==> config.mk <==
export PLATFORM = asap7
export DESIGN_NAME = nv_nvdla_cvif_write_eg
export DESIGN_NICKNAME = d
export VERILOG_FILES = /design/src/rtl/nv_nvdla_cvif_write_eg_pkg.sv /design/src/rtl/nv_nvdla_cvif_write_eg.sv
export SDC_FILE = /design/constraint.sdc
export NUM_CORES = 1
export LEC_CHECK = 0
export BUFFER_PORTS_ARGS = -buffer_cell BUFx4_ASAP7_75t_R
export CAP_MARGIN = 10
export CELL_PAD_IN_SITES_DETAIL_PLACEMENT = 1
export CELL_PAD_IN_SITES_GLOBAL_PLACEMENT = 2
export CORE_UTILIZATION = 31
export CORNER = WC
export CTS_BUF_LIST = BUFx4_ASAP7_75t_R BUFx8_ASAP7_75t_R
export DETAILED_ROUTE_END_ITERATION = 12
export PLACE_DENSITY = 0.89
export SLEW_MARGIN = 20
export SYNTH_ARGS = -nofsm -noshare
export SYNTH_HDL_FRONTEND = slang
export SYNTH_SLANG_ARGS = --single-unit
==> constraint.sdc <==
# times in ps, capacitances in fF
create_clock -name nvdla_core_clk -period 625 [get_ports nvdla_core_clk]
set_input_delay 62.5 -clock nvdla_core_clk [delete_from_list [all_inputs] [get_ports nvdla_core_clk]]
set_output_delay 62.5 -clock nvdla_core_clk [all_outputs]
set_load 1 [all_outputs]
==> src/rtl/nv_nvdla_cvif_write_eg_pkg.sv <==
`default_nettype none
// +--------------------------------------------------------------------+
// | nv_nvdla_cvif_write_eg_pkg : shared CVIF constants for write egress |
// | Rev 1.0                                                            |
// +--------------------------------------------------------------------+
package nv_nvdla_cvif_write_eg_pkg;

    localparam int C_NUM_THREADS = 5;
    localparam int C_TID_W       = 4;
    localparam int C_CQ_PD_W     = 3;
    localparam int C_LEN_W       = 2;
    localparam int C_PD_ACK_BIT  = 0;
    localparam int C_PD_LEN_LSB  = 1;
    localparam int C_PD_LEN_MSB  = 2;

    localparam int C_THR_BDMA = 0;
    localparam int C_THR_SDP  = 1;
    localparam int C_THR_PDP  = 2;
    localparam int C_THR_CDP  = 3;
    localparam int C_THR_RBK  = 4;

endpackage : nv_nvdla_cvif_write_eg_pkg
`default_nettype wire

==> src/rtl/nv_nvdla_cvif_write_eg.sv <==
`default_nettype none
// +--------------------------------------------------------------------+
// | nv_nvdla_cvif_write_eg : AXI B-channel egress, pops context queues  |
// | and returns credits / write-complete pulses. Rev 1.0               |
// +--------------------------------------------------------------------+
module nv_nvdla_cvif_write_eg
    import nv_nvdla_cvif_write_eg_pkg::*;
(
    input  logic                 nvdla_core_clk,
    input  logic                 nvdla_core_rstn,
    input  logic                 noc2cvif_axi_b_bvalid,
    output logic                 noc2cvif_axi_b_bready,
    input  logic [7:0]           noc2cvif_axi_b_bid,
    input  logic                 cq_rd0_pvld,
    output logic                 cq_rd0_prdy,
    input  logic [C_CQ_PD_W-1:0] cq_rd0_pd,
    input  logic                 cq_rd1_pvld,
    output logic                 cq_rd1_prdy,
    input  logic [C_CQ_PD_W-1:0] cq_rd1_pd,
    input  logic                 cq_rd2_pvld,
    output logic                 cq_rd2_prdy,
    input  logic [C_CQ_PD_W-1:0] cq_rd2_pd,
    input  logic                 cq_rd3_pvld,
    output logic                 cq_rd3_prdy,
    input  logic [C_CQ_PD_W-1:0] cq_rd3_pd,
    input  logic                 cq_rd4_pvld,
    output logic                 cq_rd4_prdy,
    input  logic [C_CQ_PD_W-1:0] cq_rd4_pd,
    output logic                 eg2ig_axi_vld,
    output logic [C_LEN_W-1:0]   eg2ig_axi_len,
    output logic                 cvif2bdma_wr_rsp_complete,
    output logic                 cvif2sdp_wr_rsp_complete,
    output logic                 cvif2pdp_wr_rsp_complete,
    output logic                 cvif2cdp_wr_rsp_complete,
    output logic                 cvif2rbk_wr_rsp_complete,
    output logic                 eg_err_bad_id
);

    logic                     r_hold_vld;
    logic [C_TID_W-1:0]       r_hold_tid;
    logic                     r_eg_vld;
    logic [C_LEN_W-1:0]       r_eg_len;
    logic [C_NUM_THREADS-1:0] r_cmpl;
    logic                     r_err;

    logic [C_NUM_THREADS-1:0] w_pvld;
    logic [C_CQ_PD_W-1:0]     w_pd [C_NUM_THREADS];
    logic [C_NUM_THREADS-1:0] w_sel;
    logic [C_NUM_THREADS-1:0] w_pop_vec;
    logic [C_NUM_THREADS-1:0] w_pop_ack;
    logic [C_LEN_W-1:0]       w_pop_len;
    logic                     w_pop;
    logic                     w_bad;
    logic                     w_s1_done;
    logic                     w_b_fire;
    logic                     w_bid_unused;

    assign w_pvld = {cq_rd4_pvld, cq_rd3_pvld, cq_rd2_pvld, cq_rd1_pvld, cq_rd0_pvld};
    assign w_pd[0] = cq_rd0_pd;
    assign w_pd[1] = cq_rd1_pd;
    assign w_pd[2] = cq_rd2_pd;
    assign w_pd[3] = cq_rd3_pd;
    assign w_pd[4] = cq_rd4_pd;
    assign w_bid_unused = ^noc2cvif_axi_b_bid[7:4];

    // Decode and pop mux depend only on the held response, never on bvalid.
    always_comb begin
        w_sel     = '0;
        w_pop_len = '0;
        w_pop_ack = '0;
        for (int n = 0; n < C_NUM_THREADS; n++) begin
            w_sel[n] = r_hold_vld && (r_hold_tid == C_TID_W'(n));
        end
        w_pop_vec = w_sel & w_pvld;
        for (int n = 0; n < C_NUM_THREADS; n++) begin
            if (w_pop_vec[n]) begin
                w_pop_len    = w_pd[n][C_PD_LEN_MSB:C_PD_LEN_LSB];
                w_pop_ack[n] = w_pd[n][C_PD_ACK_BIT];
            end
        end
    end

    assign w_pop     = |w_pop_vec;
    assign w_bad     = r_hold_vld && (r_hold_tid >= C_TID_W'(C_NUM_THREADS));
    assign w_s1_done = w_pop || w_bad;
    assign w_b_fire  = noc2cvif_axi_b_bvalid && noc2cvif_axi_b_bready;

    assign noc2cvif_axi_b_bready = !r_hold_vld || w_s1_done;
    assign cq_rd0_prdy = w_pop_vec[0];
    assign cq_rd1_prdy = w_pop_vec[1];
    assign cq_rd2_prdy = w_pop_vec[2];
    assign cq_rd3_prdy = w_pop_vec[3];
    assign cq_rd4_prdy = w_pop_vec[4];

    always_ff @(posedge nvdla_core_clk or negedge nvdla_core_rstn) begin
        if (!nvdla_core_rstn) begin
            r_hold_vld <= 1'b0;
            r_hold_tid <= '0;
            r_eg_vld   <= 1'b0;
            r_eg_len   <= '0;
            r_cmpl     <= '0;
            r_err      <= 1'b0;
        end else begin
            if (w_b_fire) begin
                r_hold_vld <= 1'b1;
                r_hold_tid <= noc2cvif_axi_b_bid[C_TID_W-1:0];
            end else if (w_s1_done) begin
                r_hold_vld <= 1'b0;
            end
            r_eg_vld <= w_pop;
            r_eg_len <= w_pop_len;
            r_cmpl   <= w_pop_ack;
            r_err    <= r_err || w_bad;
        end
    end

    assign eg2ig_axi_vld             = r_eg_vld;
    assign eg2ig_axi_len             = r_eg_len;
    assign cvif2bdma_wr_rsp_complete = r_cmpl[C_THR_BDMA];
    assign cvif2sdp_wr_rsp_complete  = r_cmpl[C_THR_SDP];
    assign cvif2pdp_wr_rsp_complete  = r_cmpl[C_THR_PDP];
    assign cvif2cdp_wr_rsp_complete  = r_cmpl[C_THR_CDP];
    assign cvif2rbk_wr_rsp_complete  = r_cmpl[C_THR_RBK];
    assign eg_err_bad_id             = r_err;

endmodule : nv_nvdla_cvif_write_eg
`default_nettype wire
==> results of run 1 <==
==> per-stage QoR <==
step / cells / worst slack (ps) / hold WS, ps
3_5_place_dp: 163 / 208.4 / 74.67
4_1_cts: 168 / 126.7 / 19.41
3_3_place_gp: 163 / 211.8 / 74.40
2_1_floorplan: 82 / 257.4 / 34.25
6_report: 168 / 133.5 / 18.92
5_1_grt: 168 / 111.8 / 16.80
==> state kept, by name, indices dropped and copies added, names as in the netlist <==
signal and count:
eg2ig_axi_len 2, r_cmpl 5, r_hold_vld 1, eg2ig_axi_vld 1, r_hold_tid 4, eg_err_bad_id 1
==> per-layer routing <==
metal | track usage | up-vias | part of all wire
M1 | - | 333 | -
M2 | 0.1320 | 425 | 0.45
M3 | 0.09357 | 46 | 0.42
M4 | 0.02535 | 11 | 0.079
M5 | 0.02258 | 0 | 0.040
M6 | 0 | 0 | 0
M7 | 0 | - | 0
==> cell families after synthesis <==
logic type | count (synthesis)
compound gates | 14
buf+inv | 17
flops | 14
other cells | 1
simple gates | 23
==> worst max-delay path by stage <==
| stage | end | slack [ps] | depth (start not counted) |
|---|---|---|---|
| global route | noc2cvif_axi_b_bready | 112 | 5 |
| detailed placement | noc2cvif_axi_b_bready | 208 | 5 |
| finish | noc2cvif_axi_b_bready | 133 | 5 |
| global placement | noc2cvif_axi_b_bready | 212 | 5 |
| CTS | noc2cvif_axi_b_bready | 127 | 5 |
| floorplan | r_hold_tid[1] | 257 | 5 |
==> layout make-up <==
class,count,share of cell area
clock buffer,4,0.02759
inverter,15,0.03930
multi-input combinational,37,0.2793
timing repair buffer,42,0.2441
tap,42,0.07023
sequential,14,0.3043
tie,14,0.03512
==> Yosys cell counts, types with 2 or more instances <==
cell type	n
AND2x2	9
AND3x1	2
AND5x2	3
AO21x1	4
AO221x1	2
AO222x2	2
AO22x2	2
AOI22x1	2
DFFASRHQNx1	14
INVx1	14
NOR2x1	2
==> worst reg2reg max path, stage by stage (launching register included) <==
cell and delay, ps:
DFFASRHQNx1 119, INVx1 41, AND5x2 84, NOR3x2 36, AO21x2 53, AOI22x1 22
==> power breakdown <==
part | leakage (nW) | switching, W | internal (W) | total, W
Sequential | 30.5 | 0.00000523 | 0.0000232 | 0.0000285
Combinational | 168 | 0.0000158 | 0.0000201 | 0.0000360
Clock | 8.25 | 0.00000670 | 0.0000109 | 0.0000176
Total | 206 | 0.0000277 | 0.0000542 | 0.0000822
==> layout by cell type (no fill, tap or decap) <==
cell         Yosys  layout
AO22x2           2       2
AO221x1          2       2
AND2x4           1       1
AO21x1           4       4
AOI22x1          2       2
AND5x2           3       3
TIEHIx1          1      14
AND4x1           1       1
AO222x2          2       2
INVx1           14      14
AND2x2           9       9
AND3x1           2       2
NAND2x1          1       1
BUFx2            1       1
OR5x2            1       1
NAND3x1          1       1
BUFx4            0      44
AOI21x1          1       1
NOR2x1           2       2
INVx3            1       1
NOR3x2           1       1
BUFx8            0       1
AO21x2           1       1
NAND2x2          1       1
DFFASRHQNx1     14      14
==> results_dict.tcl, run 1 <==
set metrics [dict create \
    hold_class "input port to asynchronous set/reset pin" \
    netlist_area_um2 11.13 \
    synth-compound-area-share 0.1612 \
    worstSetupEndpointType "output port" \
    drt-vias-per-instance 4.851 \
    grt_pass1_vias 893 \
    port_buffers 41 \
    final_core_util 0.5177 \
    fp.dieW_um 7.990 \
    drtIter0Drc 15 \
    finalPower_w 0.00008218 \
    max_cap_violations 0 \
    max_stage_delay_ps 119 \
    cp_top_family "simple AND/OR/NAND/NOR gates" \
    final-seq-area_um2 5.307 \
    r2r_start "r_hold_tid[0]" \
    cts_root_buf "BUFx4" \
    drt_wl_total_um 253 \
    nNetsFinal 158 \
    fin_crit_sh 0.7865 \
    synth-async-reset-ratio 1.000 \
    cts.clk_slew.worst_paths_ps 28 \
    grt_max_degree 15 \
    path_buf_inv 2 \
    synth_cell_types 24 \
    place_area_um2 16.88 \
    leakage_nw 206.3 \
    cts_tree "done" \
    firstDrtPassIters 3 \
    fp.dieH_um 7.990 \
    ys_seq_elements 14 \
    vias 815 \
    hold_buffers 1 \
    synthAdderAreaFrac 0 \
    hold_viol 0 \
    crit_required_ps 563 \
    grt-ovfl-total 0 \
    area_growth_pct 56.74 \
    path_max_fanout 6 \
    fill_cells 243 \
    num_rows 21 \
    m3WireLength_um 106 \
    routedWlPerCell_um 1.506 \
    skew_ps 3.251 \
    slew_violations 0 \
    rsz0062_at_grt "false" \
    yosysTopAreaCell "DFFASRHQNx1" \
    crit_type "flop to output port" \
    io_pins 46 \
    synth_ff_type "DFFASRHQNx1" \
    multi_input_area_um2 4.870 \
    htree_levels 1 \
    numClockSinks 14 \
    tightest_slew_ps 106.7 \
    gp_congestion 0.4862 \
    reg2regPathDepth 5 \
    startpoint "r_hold_tid[0]" \
    reg2reg_setup_slack_ps 240 \
    power.density_nw_per_um2 4713 \
    synth-xor-area-share 0 \
    setup_viol 0 \
    ir_drop_uv 1133 \
    numCtsBuffers 3 \
    dp_hpwl_um 218.5 \
    cp.arrival_ps 429 \
    setup_tns_ps 0 \
    max-slew-margin-rel 0.6666 \
    ant_nets 0 \
    grt_pass1_wl_um 442 \
    cts-resized-gates 0 \
    synthSimpleGateAreaFrac 0.2765 \
    yosysWarningCount 1 \
    core_um2 33.68 \
    crit_slowest_cell "DFFASRHQNx1" \
    initial_core_util 0.3303 \
    clock_latency_ps 70 \
    clockBufferDepth 2 \
    dieArea_um2 63.84 \
    crit_chain "INVx1 > AND5x2 > NOR3x2 > NAND2x2 > BUFx4" \
    status "complete, no violations" \
    fmax_mhz 2034 \
    yosys-top-cells-area "DFFASRHQNx1 (48%), AND5x2 (7.9%), AND2x2 (7.1%)" \
    start_kind "flop" \
    ys_seq_area_frac 0.4771 \
    syn_area_per_cell_um2 0.1612 \
    m4_length_um 20 \
    timing.rr.end "r_hold_tid[1]" \
    min_period_ps 491.5 \
    syn_inst 69 \
    wl_m2_um 115 \
    synth_comb_area_leader "simple AND/OR/NAND/NOR gates" \
    drive_gt1_frac 0.5397 \
    track_usage 0.05515 \
    yosysTopAreaCellShare 0.4771 \
    post-route-drc-count 0 \
    antenna_cells 0 \
    final_area_um2 17.44 \
    cts_setup_buffers 0 \
]
Note: power is estimated with default switching activity, not from simulation.
==> run 2: changes to the inputs <==
--- a/config.mk
+++ b/config.mk
@@ -9,11 +9,11 @@
 export CAP_MARGIN = 10
 export CELL_PAD_IN_SITES_DETAIL_PLACEMENT = 1
 export CELL_PAD_IN_SITES_GLOBAL_PLACEMENT = 2
-export CORE_UTILIZATION = 31
+export CORE_UTILIZATION = 26
 export CORNER = WC
 export CTS_BUF_LIST = BUFx4_ASAP7_75t_R BUFx8_ASAP7_75t_R
 export DETAILED_ROUTE_END_ITERATION = 12
-export PLACE_DENSITY = 0.89
+export PLACE_DENSITY = 0.8
 export SLEW_MARGIN = 20
 export SYNTH_ARGS = -nofsm -noshare
 export SYNTH_HDL_FRONTEND = slang
==> constraint.sdc (replaced) <==
# times in ps, capacitances in fF
create_clock -name nvdla_core_clk -period 440 [get_ports nvdla_core_clk]
set_input_delay 44 -clock nvdla_core_clk [delete_from_list [all_inputs] [get_ports nvdla_core_clk]]
set_output_delay 44 -clock nvdla_core_clk [all_outputs]
set_load 1 [all_outputs]
==> results_dict.tcl, run 2 (synthesis results as in run 1) <==
set metrics [dict create \
    io_pins 46 \
    drive_gt1_frac 0.5870 \
    fp.dieH_um 8.541 \
    setup_viol 0 \
    dp_hpwl_um 217.2 \
    post-route-drc-count 0 \
    routedWlPerCell_um 1.457 \
    top_register "r_cmpl" \
    path_buf_inv 2 \
    gp_congestion 0.5108 \
    dp_slack_ps 43.48 \
    r2r_start "r_hold_tid[0]" \
    setup_tns_ps 0 \
    worstSetupEndpointType "output port" \
    hold_viol 1 \
    path_max_fanout 5 \
    grt-ovfl-total 0 \
    initial_core_util 0.2765 \
    area_growth_pct 66.57 \
    min_period_ps 429.7 \
    reg2regPathDepth 7 \
    hold_class "input port to asynchronous set/reset pin" \
    port_buffers 41 \
    crit_required_ps 396 \
    max_stage_delay_ps 106 \
    multi_input_area_um2 4.870 \
    core_um2 40.24 \
    fin_crit_sh 0.9767 \
    fmax_mhz 2327 \
    reg2reg_setup_slack_ps 26 \
    cts.clk_slew.worst_paths_ps 27 \
    cp.arrival_ps 386 \
    drtIter0Drc 14 \
    crit_slowest_cell "DFFASRHQNx1" \
    skew_ps 3.450 \
    m3WireLength_um 114 \
    largest_reg_flops 5 \
    wl_m2_um 110 \
    timing.rr.end "r_hold_tid[2]" \
    final_cell_mix "BUFx4 (44), DFFASRHQNx1 (14), TIEHIx1 (14), INVx1 (13), BUFx2 (11)" \
    firstDrtPassIters 4 \
    grt_pass1_vias 934 \
    slew_violations 0 \
    m4_length_um 35 \
    cp_top_family "simple AND/OR/NAND/NOR gates" \
    num_rows 23 \
    clockBufferDepth 2 \
    antenna_cells 0 \
    track_usage 0.04928 \
    leakage_nw 224.5 \
    status "complete, but fails checks" \
    dieArea_um2 72.95 \
    whs_ps -0.2182 \
    max_cap_violations 0 \
    fill_cells 262 \
    max-slew-margin-rel 0.6953 \
    ant_nets 0 \
    grt_max_degree 15 \
    drt-vias-per-instance 4.788 \
    final-seq-area_um2 5.307 \
    cts_root_buf "BUFx4" \
    power.density_nw_per_um2 6954 \
    violations "hold timing" \
    path_depth 4 \
    vias 881 \
    final_common_cell "BUFx4" \
    start_kind "flop" \
    nNetsFinal 170 \
    tightest_slew_ps 97.49 \
    ir_drop_uv 1763 \
    drt_wl_total_um 268 \
    fp.dieW_um 8.541 \
    numCtsBuffers 3 \
    clock_latency_ps 71 \
    setup_slack_ps 10.27 \
    crit_chain "INVx3 > AND4x1 > AND3x1 > BUFx4" \
    htree_levels 1 \
    cts_tree "done" \
    grt_pass1_wl_um 433 \
    numClockSinks 14 \
    crit_type "flop to output port" \
]
==> run 2: cell types whose count changed in the layout (fill, tap and decap cells not counted), sizes merged <==
cell  delta
BUF     +12
==> run 2: timing repair <==
action,4_1_cts,5_1_grt
hold buffers,1,0
endpoints found under the hold margin,14,0
setup endpoints to repair,1,2
resized for setup,1,0
setup buffers,7,5
pin swaps,4,3
==> run 2: worst max-delay path by stage <==
stage	startpoint	to	slack (ps)
3_3_place_gp	r_hold_tid[0]	noc2cvif_axi_b_bready	45
4_1_cts	r_hold_tid[3]	cq_rd3_prdy	2
6_report	r_hold_vld	cq_rd3_prdy	10
5_1_grt	r_hold_vld	cq_rd3_prdy	-1
3_5_place_dp	r_hold_tid[0]	noc2cvif_axi_b_bready	43
2_1_floorplan	r_hold_tid[0]	r_hold_tid[1]	72
==> run 2: per-stage QoR <==
stage,area [um^2],cells,total power [W],util
2_1_floorplan,11.69,82,0.00007668,-
3_5_place_dp,17.00,167,0.00009301,0.4225
5_1_grt,18.53,184,0.0001345,0.4605
3_3_place_gp,17.00,167,0.00009233,0.4225
6_report,18.53,184,0.0001289,0.4605
4_1_cts,18.09,179,0.0001250,0.4496
==> run 2: cell type report <==
class	instances	share of cell area
tie cells	14	0.03304
clock buffers	4	0.02596
well taps	46	0.07238
flip-flops and latches	14	0.2864
repair buffers	54	0.2817
inverters	15	0.03777
multi-input cells	37	0.2628
==> run 2: power breakdown <==
group,switching [W],internal (W),total (W)
Combinational,0.0000271,0.0000373,0.0000647
Sequential,0.00000636,0.0000330,0.0000394
Clock,0.00000928,0.0000155,0.0000248
Total,0.0000428,0.0000858,0.000129
==> run 2: per-layer routing <==
metal  track usage  vias to the layer above  share of wire
M2          0.1051                      455           0.41
M7               0                        -              0
M3         0.09291                       59           0.43
M1               -                      357              -
M4         0.02719                       10           0.13
M5         0.01736                        0          0.030
M6               0                        0              0
==> run 3: changes to the inputs <==
--- a/config.mk
+++ b/config.mk
@@ -13,6 +13,7 @@
 export CORNER = WC
 export CTS_BUF_LIST = BUFx4_ASAP7_75t_R BUFx8_ASAP7_75t_R
 export DETAILED_ROUTE_END_ITERATION = 12
+export HOLD_SLACK_MARGIN = 5.0
 export PLACE_DENSITY = 0.8
 export SLEW_MARGIN = 20
 export SYNTH_ARGS = -nofsm -noshare
==> results_dict.tcl, run 3 (synthesis results as in run 1) <==
set metrics [dict create \
    setup_slack_ps 12.18 \
    p_int_w 0.00008593 \
    io_pins 46 \
    power_switching_w 0.00004259 \
    switching_share 0.3308 \
    crit_chain "INVx3 > AND4x1 > AND3x1 > BUFx4" \
    ant_nets 0 \
    area_growth_pct 67.23 \
    crit_required_ps 396 \
    max_cap_violations 0 \
    core_um2 40.24 \
    fp.dieW_um 8.541 \
    stdcell_count 185 \
    hold_viol 0 \
    combPwrFrac 0.502 \
    fp.dieH_um 8.541 \
    crit_type "flop to output port" \
    dp.cells 167 \
    track_usage 0.04959 \
    port_buffers 41 \
    dieArea_um2 72.95 \
    drt-vias-per-instance 4.746 \
    start_kind "flop" \
    nNetsFinal 171 \
    m4_length_um 36 \
    numClockSinks 14 \
    setup_tns_ps 0 \
    antenna_cells 0 \
    skew_ps 3.416 \
    drt_wl_total_um 268 \
    setup_viol 0 \
    cp_top_family "simple AND/OR/NAND/NOR gates" \
    fmax_mhz 2337 \
    cts_tree "done" \
    tightest_slew_ps 96.87 \
    path_buf_inv 2 \
    drtIter0Drc 13 \
    wl_m2_um 108 \
    max_stage_delay_ps 105 \
    slew_violations 0 \
    power.density_nw_per_um2 6920 \
    initial_core_util 0.2765 \
    firstDrtPassIters 4 \
    p_seq_frac 0.306 \
    clock_latency_ps 70 \
    top_register "r_cmpl" \
    path_max_fanout 5 \
    leakage_nw 225.5 \
    grt-ovfl-total 0 \
    final_cell_mix "BUFx4 (44), DFFASRHQNx1 (14), TIEHIx1 (14), INVx1 (13), BUFx2 (12)" \
    max-slew-margin-rel 0.6973 \
    gp_congestion 0.5108 \
    final_common_cell "BUFx4" \
    grt_pass1_wl_um 436 \
    largest_reg_flops 5 \
    numCtsBuffers 3 \
    cts.clk_slew.worst_paths_ps 27 \
    post-route-drc-count 0 \
    vias 878 \
    crit_slowest_cell "DFFASRHQNx1" \
    dp_hpwl_um 217.2 \
    grt_max_degree 15 \
    drive_gt1_frac 0.5899 \
    ir_drop_uv 1762 \
    clockBufferDepth 2 \
    num_rows 23 \
    cp.arrival_ps 384 \
    hold_class "input port to flop" \
    min_period_ps 427.8 \
    fin_crit_sh 0.9723 \
    pwr-share-clk 0.192 \
    place_area_um2 17.00 \
    htree_levels 1 \
    m3WireLength_um 113 \
    grt_pass1_vias 938 \
    status "complete, no violations" \
    dp_slack_ps 43.48 \
    worstSetupEndpointType "output port" \
    final_area_um2 18.60 \
    cts_root_buf "BUFx4" \
    routedWlPerCell_um 1.449 \
]
## run 3: cell count changes in the layout (fill, tap and decap cells not counted)
cell and delta:
BUFx2 +1
## run 3: metal layers
layer / part of all wire / track usage / vias to the layer above
M1: - / - / 359
M5: 0.037 / 0.01736 / 0
M2: 0.40 / 0.1061 / 448
M6: 0 / 0 / 0
M3: 0.42 / 0.09336 / 60
M4: 0.13 / 0.02719 / 11
M7: 0 / 0 / -
## run 3: repair_timing
item                                   4_1_cts  5_1_grt
endpoints found under the hold margin       14        0
pin swaps                                    4        3
setup endpoints to repair                    1        2
hold buffers                                 2        0
setup buffers                                7        5
gates resized for setup                      1        0
## run 3: metrics by stage
stage                       power, W  utilization  hold slack [ps]
after floorplan           0.00007668            -            15.75
after global placement    0.00009233       0.4225            55.64
after detailed placement  0.00009301       0.4225            55.75
after CTS                  0.0001251       0.4514            6.289
after global routing       0.0001346       0.4623            4.903
final                      0.0001287       0.4623            6.491
## run 3: worst paths after layout
kind,to,start,cells after the start,slack [ps]
min in group asynchronous,eg2ig_axi_vld,nvdla_core_rstn,3,32
min,r_cmpl[2],cq_rd2_pd[0],2,6
max,cq_rd3_prdy,r_hold_vld,4,12
max reg2reg,r_hold_tid[2],r_hold_tid[0],7,26
max in group asynchronous,r_hold_tid[0],nvdla_core_rstn,3,380
min reg2reg,eg_err_bad_id,eg_err_bad_id,1,81
## run 3: cell type report
type                            count  area, um^2
Tap cell                           46       1.341
Multi-Input combinational cell     37       4.870
Fill cell                         264       21.64
Tie cell                           14      0.6124
Clock buffer                        4      0.4811
Inverter                           15      0.6998
Timing Repair Buffer               55       5.293
Sequential cell                    14       5.307
## run 3: worst reg2reg max path: stages (launching register included)
cell and delay, ps:
DFFASRHQNx1 119, AND2x4 47, AND5x2 42, AOI21x1 38, BUFx2 38, BUFx2 27, AO21x2 39, AO22x2 37
## run 3: power groups by stage
stage                     Sequential, W  Clock (W)  Combinational, W
after floorplan               0.0000393          0         0.0000373
after global placement        0.0000410          0         0.0000513
after detailed placement      0.0000413          0         0.0000517
after CTS                     0.0000396  0.0000252         0.0000603
after global routing          0.0000399  0.0000265         0.0000683
final                         0.0000394  0.0000247         0.0000646
